<file path="src/rtl/ttc_settle_timer.sv">
// Loadable down-counter; tc flags zero so the FSM knows the stimulus has settled.
module ttc_settle_timer #(
  parameter int WIDTH = 4
) (
  input  logic             clk,
  input  logic             rst_n,
  input  logic             load,
  input  logic             en,
  input  logic [WIDTH-1:0] load_val,
  output logic             tc
);

  logic [WIDTH-1:0] cnt_q, cnt_d;

  always_comb begin
    cnt_d = cnt_q;
    if (load)
      cnt_d = load_val;
    else if (en && cnt_q != '0)
      cnt_d = cnt_q - 1'b1;
  end

  always_ff @(posedge clk or negedge rst_n) begin
    if (!rst_n) cnt_q <= '0;
    else        cnt_q <= cnt_d;
  end

  assign tc = (cnt_q == '0);

endmodule

</file>
<file path="config.mk">
export PLATFORM = ihp-sg13g2
export DESIGN_NAME = ttc_settle_timer
export DESIGN_NICKNAME = d
export VERILOG_FILES = /design/src/rtl/ttc_settle_timer.sv
export SDC_FILE = /design/constraint.sdc
export NUM_CORES = 1
export LEC_CHECK = 0
export ABC_CLOCK_PERIOD_IN_PS = 1000
export BUFFER_PORTS_ARGS = -buffer_cell sg13g2_buf_4
export CORE_AREA = 20 20 83 86
export CTS_CLUSTER_DIAMETER = 200
export CTS_CLUSTER_SIZE = 7
export DETAILED_ROUTE_END_ITERATION = 7
export DIE_AREA = 0 0 103 106
export SLEW_MARGIN = 20
export SYNTH_ARGS = -nofsm -noshare
export SYNTH_HDL_FRONTEND = slang
export SYNTH_SLANG_ARGS = --single-unit
export TNS_END_PERCENT = 100
</file>
<file path="constraint.sdc">
create_clock -name clk -period 1 [get_ports clk]
set_input_delay 0.1 -clock clk [delete_from_list [all_inputs] [get_ports clk]]
set_output_delay 0.1 -clock clk [all_outputs]
set_load 0.03 [all_outputs]
</file>
<file path="ihp-sg13g2_excerpts/config.mk">
# From ihp-sg13g2/config.mk (excerpt)
# A value set with ?= is a default, which the design's own settings replace.
export DONT_USE_CELLS += \
sg13g2_lgcp_1 \
sg13g2_sighold \
sg13g2_slgcp_1 \
sg13g2_dfrbp_2
export CORE_MARGIN ?= 17.5
export PLACE_DENSITY ?= 0.65
export MIN_ROUTING_LAYER    ?= Metal2
export MAX_ROUTING_LAYER    ?= Metal5
</file>
<file path="ihp-sg13g2_excerpts/tech.lef">
# From ihp-sg13g2/lef/sg13g2_tech.lef (excerpt)
LAYER Metal2
  TYPE ROUTING ;
  DIRECTION VERTICAL ;
  PITCH 0.48 ;
  WIDTH 0.20 ;
END Metal2
LAYER Metal3
  TYPE ROUTING ;
  DIRECTION HORIZONTAL ;
  PITCH 0.42 ;
  WIDTH 0.20 ;
END Metal3
LAYER Metal4
  TYPE ROUTING ;
  DIRECTION VERTICAL ;
  PITCH 0.48 ;
  WIDTH 0.20 ;
END Metal4
LAYER Metal5
  TYPE ROUTING ;
  DIRECTION HORIZONTAL ;
  PITCH 0.42 ;
  WIDTH 0.20 ;
END Metal5
# From ihp-sg13g2/lef/sg13g2_stdcell.lef (excerpt)
SITE CoreSite
  CLASS CORE ;
  SIZE 0.48 BY 3.78 ;
END CoreSite
</file>
<file path="ihp-sg13g2_excerpts/setRC.tcl">
# From ihp-sg13g2/setRC.tcl (excerpt)
# kohm/um and pF/um, for estimates until the routed wires are extracted.
set_layer_rc -layer Metal2 -resistance 2.53519E-03 -capacitance 1.69121E-04
set_layer_rc -layer Metal3 -resistance 1.54329E-03 -capacitance 1.82832E-04
set_layer_rc -layer Metal4 -resistance 6.31424E-04 -capacitance 1.66454E-04
set_layer_rc -layer Metal5 -resistance 6.84051E-04 -capacitance 8.57431E-05
set_wire_rc -signal -resistance 2.07259E-03 -capacitance 1.73072E-04
set_wire_rc -clock -resistance 2.48603E-03 -capacitance 1.44812E-04
</file>
<file path="ihp-sg13g2_excerpts/cells.lib">
/* Parts of the Liberty data used for synthesis and timing (excerpt, values as in the source). It
   holds, for a selection of cell families, the type with the most total area after synthesis. It
   also covers part of the worst setup path after layout. Delay tables are given for some arcs of
   that path, cut to the rows and columns near its slews and loads. Further tables are examples,
   with their first few index points only. Other cells, attributes and tables are omitted. */
/* ihp-sg13g2/lib/sg13g2_stdcell_typ_1p20V_25C.lib */
library (sg13g2_stdcell_typ_1p20V_25C) {
  delay_model : table_lookup;
  capacitive_load_unit (1,pf);
  leakage_power_unit : "1pW";
  time_unit : "1ns";
  voltage_unit : "1V";
  input_threshold_pct_fall : 50;
  input_threshold_pct_rise : 50;
  nom_temperature : 25;
  nom_voltage : 1.2;
  output_threshold_pct_fall : 50;
  output_threshold_pct_rise : 50;
  slew_lower_threshold_pct_fall : 20;
  slew_lower_threshold_pct_rise : 20;
  slew_upper_threshold_pct_fall : 80;
  slew_upper_threshold_pct_rise : 80;
  operating_conditions (sg13g2_stdcell_typ_1p20V_25C) {
    process : 1;
    temperature : 25;
    voltage : 1.2;
  }
  power_lut_template (POWER_7x7ds1) {
    variable_1 : input_transition_time;
    variable_2 : total_output_net_capacitance;
  }
  lu_table_template (TIMING_DELAY_7x7ds1) {
    variable_1 : input_net_transition;
    variable_2 : total_output_net_capacitance;
  }
  power_lut_template (passive_POWER_7x1ds1) {
    variable_1 : input_transition_time;
  }
  cell (sg13g2_buf_4) {
    area : 14.5152;
    pin (X) {
      direction : "output";
      function : "A";
      timing () {
        related_pin : "A";
        timing_sense : positive_unate;
        timing_type : combinational;
        cell_rise (TIMING_DELAY_7x7ds1) {
          index_1 ("0.0966, 0.174, 0.3294");
          index_2 ("0.001, 0.0936");
          values ( \
            "0.112562, 0.189354", \
            "0.142069, 0.221334", \
            "0.186016, 0.270647" \
          );
        }
      }
    }
    pin (A) {
      direction : "input";
      capacitance : 0.00370215;
      rise_capacitance : 0.0038592;
      fall_capacitance : 0.00354511;
    }
  }
  cell (sg13g2_dfrbpq_1) {
    area : 48.9888;
    cell_leakage_power : 510.516;
    pin (Q) {
      direction : "output";
      function : "IQ";
      timing () {
        related_pin : "CLK";
        timing_sense : non_unate;
        timing_type : rising_edge;
        cell_fall (TIMING_DELAY_7x7ds1) {
          index_1 ("0.0186, 0.0966");
          index_2 ("0.001, 0.0234, 0.039");
          values ( \
            "0.154285, 0.209118, 0.243731", \
            "0.191894, 0.246853, 0.281603" \
          );
        }
      }
    }
    pin (CLK) {
      direction : "input";
      capacitance : 0.00276968;
      rise_capacitance : 0.00296935;
      fall_capacitance : 0.00253673;
      internal_power () {
        rise_power (passive_POWER_7x1ds1) {
          index_1 ("0.0186, 0.0966, 0.174");
          values ( \
            "0.0110468, 0.0106605, 0.0106869" \
          );
        }
      }
    }
    pin (D) {
      direction : "input";
      capacitance : 0.00141962;
      rise_capacitance : 0.00140953;
      fall_capacitance : 0.00142972;
    }
    pin (RESET_B) {
      direction : "input";
      capacitance : 0.00508666;
      rise_capacitance : 0.00509659;
      fall_capacitance : 0.00507838;
    }
    ff (IQ,IQN) {
      clear : "RESET_B'";
      clocked_on : "CLK";
      next_state : "D";
    }
  }
  cell (sg13g2_mux2_1) {
    area : 18.144;
    cell_leakage_power : 246.339;
    pin (X) {
      direction : "output";
      function : "(!S*A0)+(S*A1)";
    }
    pin (A0) {
      direction : "input";
      capacitance : 0.00278055;
      rise_capacitance : 0.00282301;
      fall_capacitance : 0.00273808;
    }
    pin (A1) {
      direction : "input";
      capacitance : 0.00288461;
      rise_capacitance : 0.0029269;
      fall_capacitance : 0.00284232;
    }
    pin (S) {
      direction : "input";
      capacitance : 0.00505031;
      rise_capacitance : 0.00509659;
      fall_capacitance : 0.00500403;
    }
  }
  cell (sg13g2_nand2b_1) {
    area : 9.072;
    cell_leakage_power : 128.618;
    pin (Y) {
      direction : "output";
      function : "!(!A_N*B)";
    }
    pin (A_N) {
      direction : "input";
      capacitance : 0.00224218;
      rise_capacitance : 0.0022721;
      fall_capacitance : 0.00221226;
    }
    pin (B) {
      direction : "input";
      capacitance : 0.00302537;
      rise_capacitance : 0.00314371;
      fall_capacitance : 0.00290704;
    }
  }
  cell (sg13g2_nor4_2) {
    area : 21.7728;
    cell_leakage_power : 199.535;
    pin (Y) {
      direction : "output";
      function : "!(A+B+C+D)";
      timing () {
        related_pin : "C";
        timing_sense : negative_unate;
        timing_type : combinational;
        cell_rise (TIMING_DELAY_7x7ds1) {
          index_1 ("0.0186, 0.0966");
          index_2 ("0.001, 0.0468");
          values ( \
            "0.0914896, 0.366506", \
            "0.115165, 0.392629" \
          );
        }
      }
    }
    pin (A) {
      direction : "input";
      capacitance : 0.00575888;
      rise_capacitance : 0.00569235;
      fall_capacitance : 0.0058254;
    }
    pin (B) {
      direction : "input";
      capacitance : 0.00571716;
      rise_capacitance : 0.00569981;
      fall_capacitance : 0.0057345;
    }
    pin (C) {
      direction : "input";
      capacitance : 0.00567206;
      rise_capacitance : 0.00570015;
      fall_capacitance : 0.00564397;
    }
    pin (D) {
      direction : "input";
      capacitance : 0.00553397;
      rise_capacitance : 0.00571868;
      fall_capacitance : 0.00534926;
    }
  }
  cell (sg13g2_o21ai_1) {
    area : 9.072;
    cell_leakage_power : 126.64;
    pin (Y) {
      direction : "output";
      function : "!((A1+A2)*B1)";
      internal_power () {
        related_pin : "B1";
        rise_power (POWER_7x7ds1) {
          index_1 ("0.0186, 0.0966");
          index_2 ("0.001, 0.0234");
          values ( \
            "0.00172614, 0.00224959", \
            "0.00156982, 0.00200902" \
          );
        }
      }
    }
    pin (A1) {
      direction : "input";
      capacitance : 0.00337155;
      rise_capacitance : 0.00346418;
      fall_capacitance : 0.00327892;
    }
    pin (A2) {
      direction : "input";
      capacitance : 0.0033406;
      rise_capacitance : 0.00352754;
      fall_capacitance : 0.00315366;
    }
    pin (B1) {
      direction : "input";
      capacitance : 0.00320963;
      rise_capacitance : 0.00329962;
      fall_capacitance : 0.00311964;
    }
  }
}
</file>
=== Cells and area after synthesis, for the excerpt's cell types ===
{| class="wikitable"
|+ Cells by type
! cell !! count !! area of all instances (um^2)
|-
| dfrbpq_1 || 4 || 196.0
|-
| o21ai_1 || 3 || 27.2
|-
| nor4_2 || 1 || 21.8
|-
| mux2_1 || 1 || 18.1
|-
| nand2b_1 || 2 || 18.1
|-
| other types (11) || 13 || 121.5
|-
| all cells || 24 || 402.8
|}

=== Worst setup path after layout, arc by arc ===
Extracted parasitics: loads include the wires, and delays are computed at the effective capacitance, not at the whole load.

* Path kind: register to output
* Launch clock arrival: 0.1309 ns

{| class="wikitable"
|+ Arc by arc
! cell !! pins !! edges !! input wire delay (ns) !! input slew (ns) !! load (pF) !! arc delay (ns) !! output arrival (ns)
|-
| dfrbpq_1 || CLK -> Q || rise -> fall || 0.0000 || 0.0269 || 0.0269 || 0.2207 || 0.3516
|-
| nor4_2 || C -> Y || fall -> rise || 0.0002 || 0.0881 || 0.0135 || 0.1884 || 0.5401
|-
| buf_4 || A -> X || rise -> rise || 0.0001 || 0.1718 || 0.0333 || 0.1686 || 0.7088
|}

* Arrival time: 0.7094 ns
* Data required time: 0.9000 ns
* Slack: 0.1906 ns

==> metrics.txt <==
Worst Reg-to-Reg Cells 3; average size of a mapped cell 16.8 um^2; Worst Hold Path Cells 3; Final Hold Vio Count 0; starting density of the core 10.7%; Finish-stage setup viols 0; CTS buffer count 3; nets 45; WL per Instance 22.4 um; fin crit period 809 ps; Post CTS Setup Buffer Count 0; DRT iter0 DRCs 3; number of global-route vias before repair 219; setup_tns 0 ps; Synthesized Nets 32; Setup CP Type register to output port; Worst Path Max Fanout 6; # hold bufs at CTS 0; clock skew 2.35 ps; GRT overflow 0; CTS HTree Levels 1; Synth Warn # 1; CP Cell Sequence nor4_2 > buf_4; Clock Tree Root buf_2; library cells used by synthesis 16; RSZ-0062 raised after global routing false; peak supply drop 3.13 mV; Clk pin slew, worst setup/hold paths 30 ps; max reg flops 4; clk buf depth 2; Worst-Skew Late Latency 130 ps; launch point of the critical path cnt_q[1]; R2R Setup Slk 250 ps; DRC viols 0; status completed; clock sink count 4; Yosys top cell area share 48.7%; post-synthesis cell type with the largest combined area dfrbpq_1; sequential element share of the synthesized area 48.7%; Routed WL 785 um; Post-DRT Antenna Nets 0; Die ar. 10900 um^2; CP max-delay cell dfrbpq_1; Core Area 3770 um^2; max-fanout violation count 0; worst path bufs/invs 1; share of post-route cells with drive strength above 1 40.0%; Largest delay share family, worst path flip-flops; top post-synthesis cells by area dfrbpq_1, o21ai_1, nor4_2; total power draw 397 uW; Tcrit/Tclk final 80.9%; Pre-antenna DRT Iters 2; DP HPWL 671 um; crit path DAT 710 ps; dpl cells 32; Avg Vias per Cell 5.63; filler instances 284; Reg-to-Reg End cnt_q[0]; initial antenna violation count 0; Die Y 106 um; largest net degree at the start of global routing 9; post_cts resized 0; largest registers cnt_q: 4 flops; reg2reg start cnt_q[1]; gpl congestion 0.490; Hold EP cnt_q[3]; All-Layer GR Usage 1.29%; gate count after technology mapping 24; fmax 1240 MHz; min-delay worst type input pin to register; CP Capture Type output port; Tap Cells 0; Vias 197; Worst Setup Start Kind register; cell with the most instances after synthesis dfrbpq_1; largest family of logic cells by synthesized area simple AND/OR/NAND/NOR gates; mux contribution to synthesized area 4.50%; CTS tree built; PortBufs 8; leakage 0.203 uW; Synth top cells by count dfrbpq_1, o21ai_1, nand2_1, nand2b_1, nor2_1; simple-gate area share of the yosys netlist 33.8%; worst hold slack 128 ps; Critical Path Max Stage Delay 220 ps; post-synthesis register bit count 4; Syn-to-layout area delta 35.6%; Slew headroom 93.1%; global-route wire length before repair 1.30 mm; HP Start load_val[3]; die width 103 um; post-synthesis xor/xnor area fraction 0%; PD cells 727 nW/um^2; complex-gate fraction of the synthesized area 11.7%; ys flop type dfrbpq_1; final count of pins violating max slew 0; Worst Path Required 900 ps; max_cap viols 0; I/O pins 9; Ant. Diodes 0; slew at the pin closest to its max-slew limit 172 ps; Rows 16; Largest Register cnt_q; Post-Synthesis Cell Area 403 um^2; Final Non-Filler Cells 35
kinds of logic (layout without fill, tap and decap cells):
group | after synthesis | in the layout
AND/OR/NAND/NOR | 13 | 13
buffers and inverters | 1 | 12
multiplexers | 1 | 1
AO/OA/AOI/OAI | 5 | 5
flip-flops | 4 | 4
power by group:
part / internal [uW] / total [uW] / switching, uW
Sequential: 234 / 247 / 12.4
Combinational: 33.9 / 55.4 / 21.5
Clock: 58.4 / 95.1 / 36.6
Total: 326 / 397 / 70.5
layer usage:
metal | share of wire, % | wire [um] | up-vias | GRT usage, %
Metal4 | 0 | 0 | 0 | 0
Metal3 | 57 | 449 | 0 | 2.83
Metal2 | 43 | 335 | 86 | 2.21
Metal5 | 0 | 0 | - | 0
Metal1 | - | - | 111 | -
cell type report:
cell class              count  area, um^2  area share, %
clock buffers               3        27.2           4.98
inverters                   1        5.44          0.997
flip-flops and latches      4         196           35.9
repair buffers              8         116           21.3
multi-input cells          19         201           36.9
metrics by stage:
step	utilization [%]	setup slack [ps]	area (um^2)
floorplan	-	119	403
global placement	13.8	265	519
detailed placement	13.8	256	519
CTS	14.5	178	546
global route	14.5	119	546
finish	14.5	191	546
worst reg2reg max path, stage delays in order, from the launching register on:
cell and delay [ps]:
dfrbpq_1 220, nor4_2 190, o21ai_1 110, mux2_1 120
placed cells by master (no fill, tap or decap):
| cell | instances |
|---|---|
| mux2_1 | 1 |
| inv_1 | 1 |
| a22oi_1 | 1 |
| nand2b_2 | 1 |
| nand2_1 | 2 |
| nor4_2 | 1 |
| nor2b_1 | 1 |
| nand4_1 | 1 |
| dfrbpq_1 | 4 |
| a21oi_1 | 1 |
| buf_4 | 8 |
| nand3_1 | 1 |
| nor2_1 | 2 |
| o21ai_1 | 3 |
| buf_2 | 3 |
| nor3_1 | 1 |
| or3_2 | 1 |
| nand2b_1 | 2 |
how the worst max path moves through the flow:
stage / endpoint / slack, ps / cells after the start
2_1_floorplan: cnt_q[0] / 120 / 3
3_3_place_gp: cnt_q[0] / 260 / 3
3_5_place_dp: cnt_q[0] / 260 / 3
4_1_cts: tc / 180 / 2
5_1_grt: tc / 120 / 2
6_report: tc / 190 / 2
Note: power is estimated with default switching activity, not from simulation.
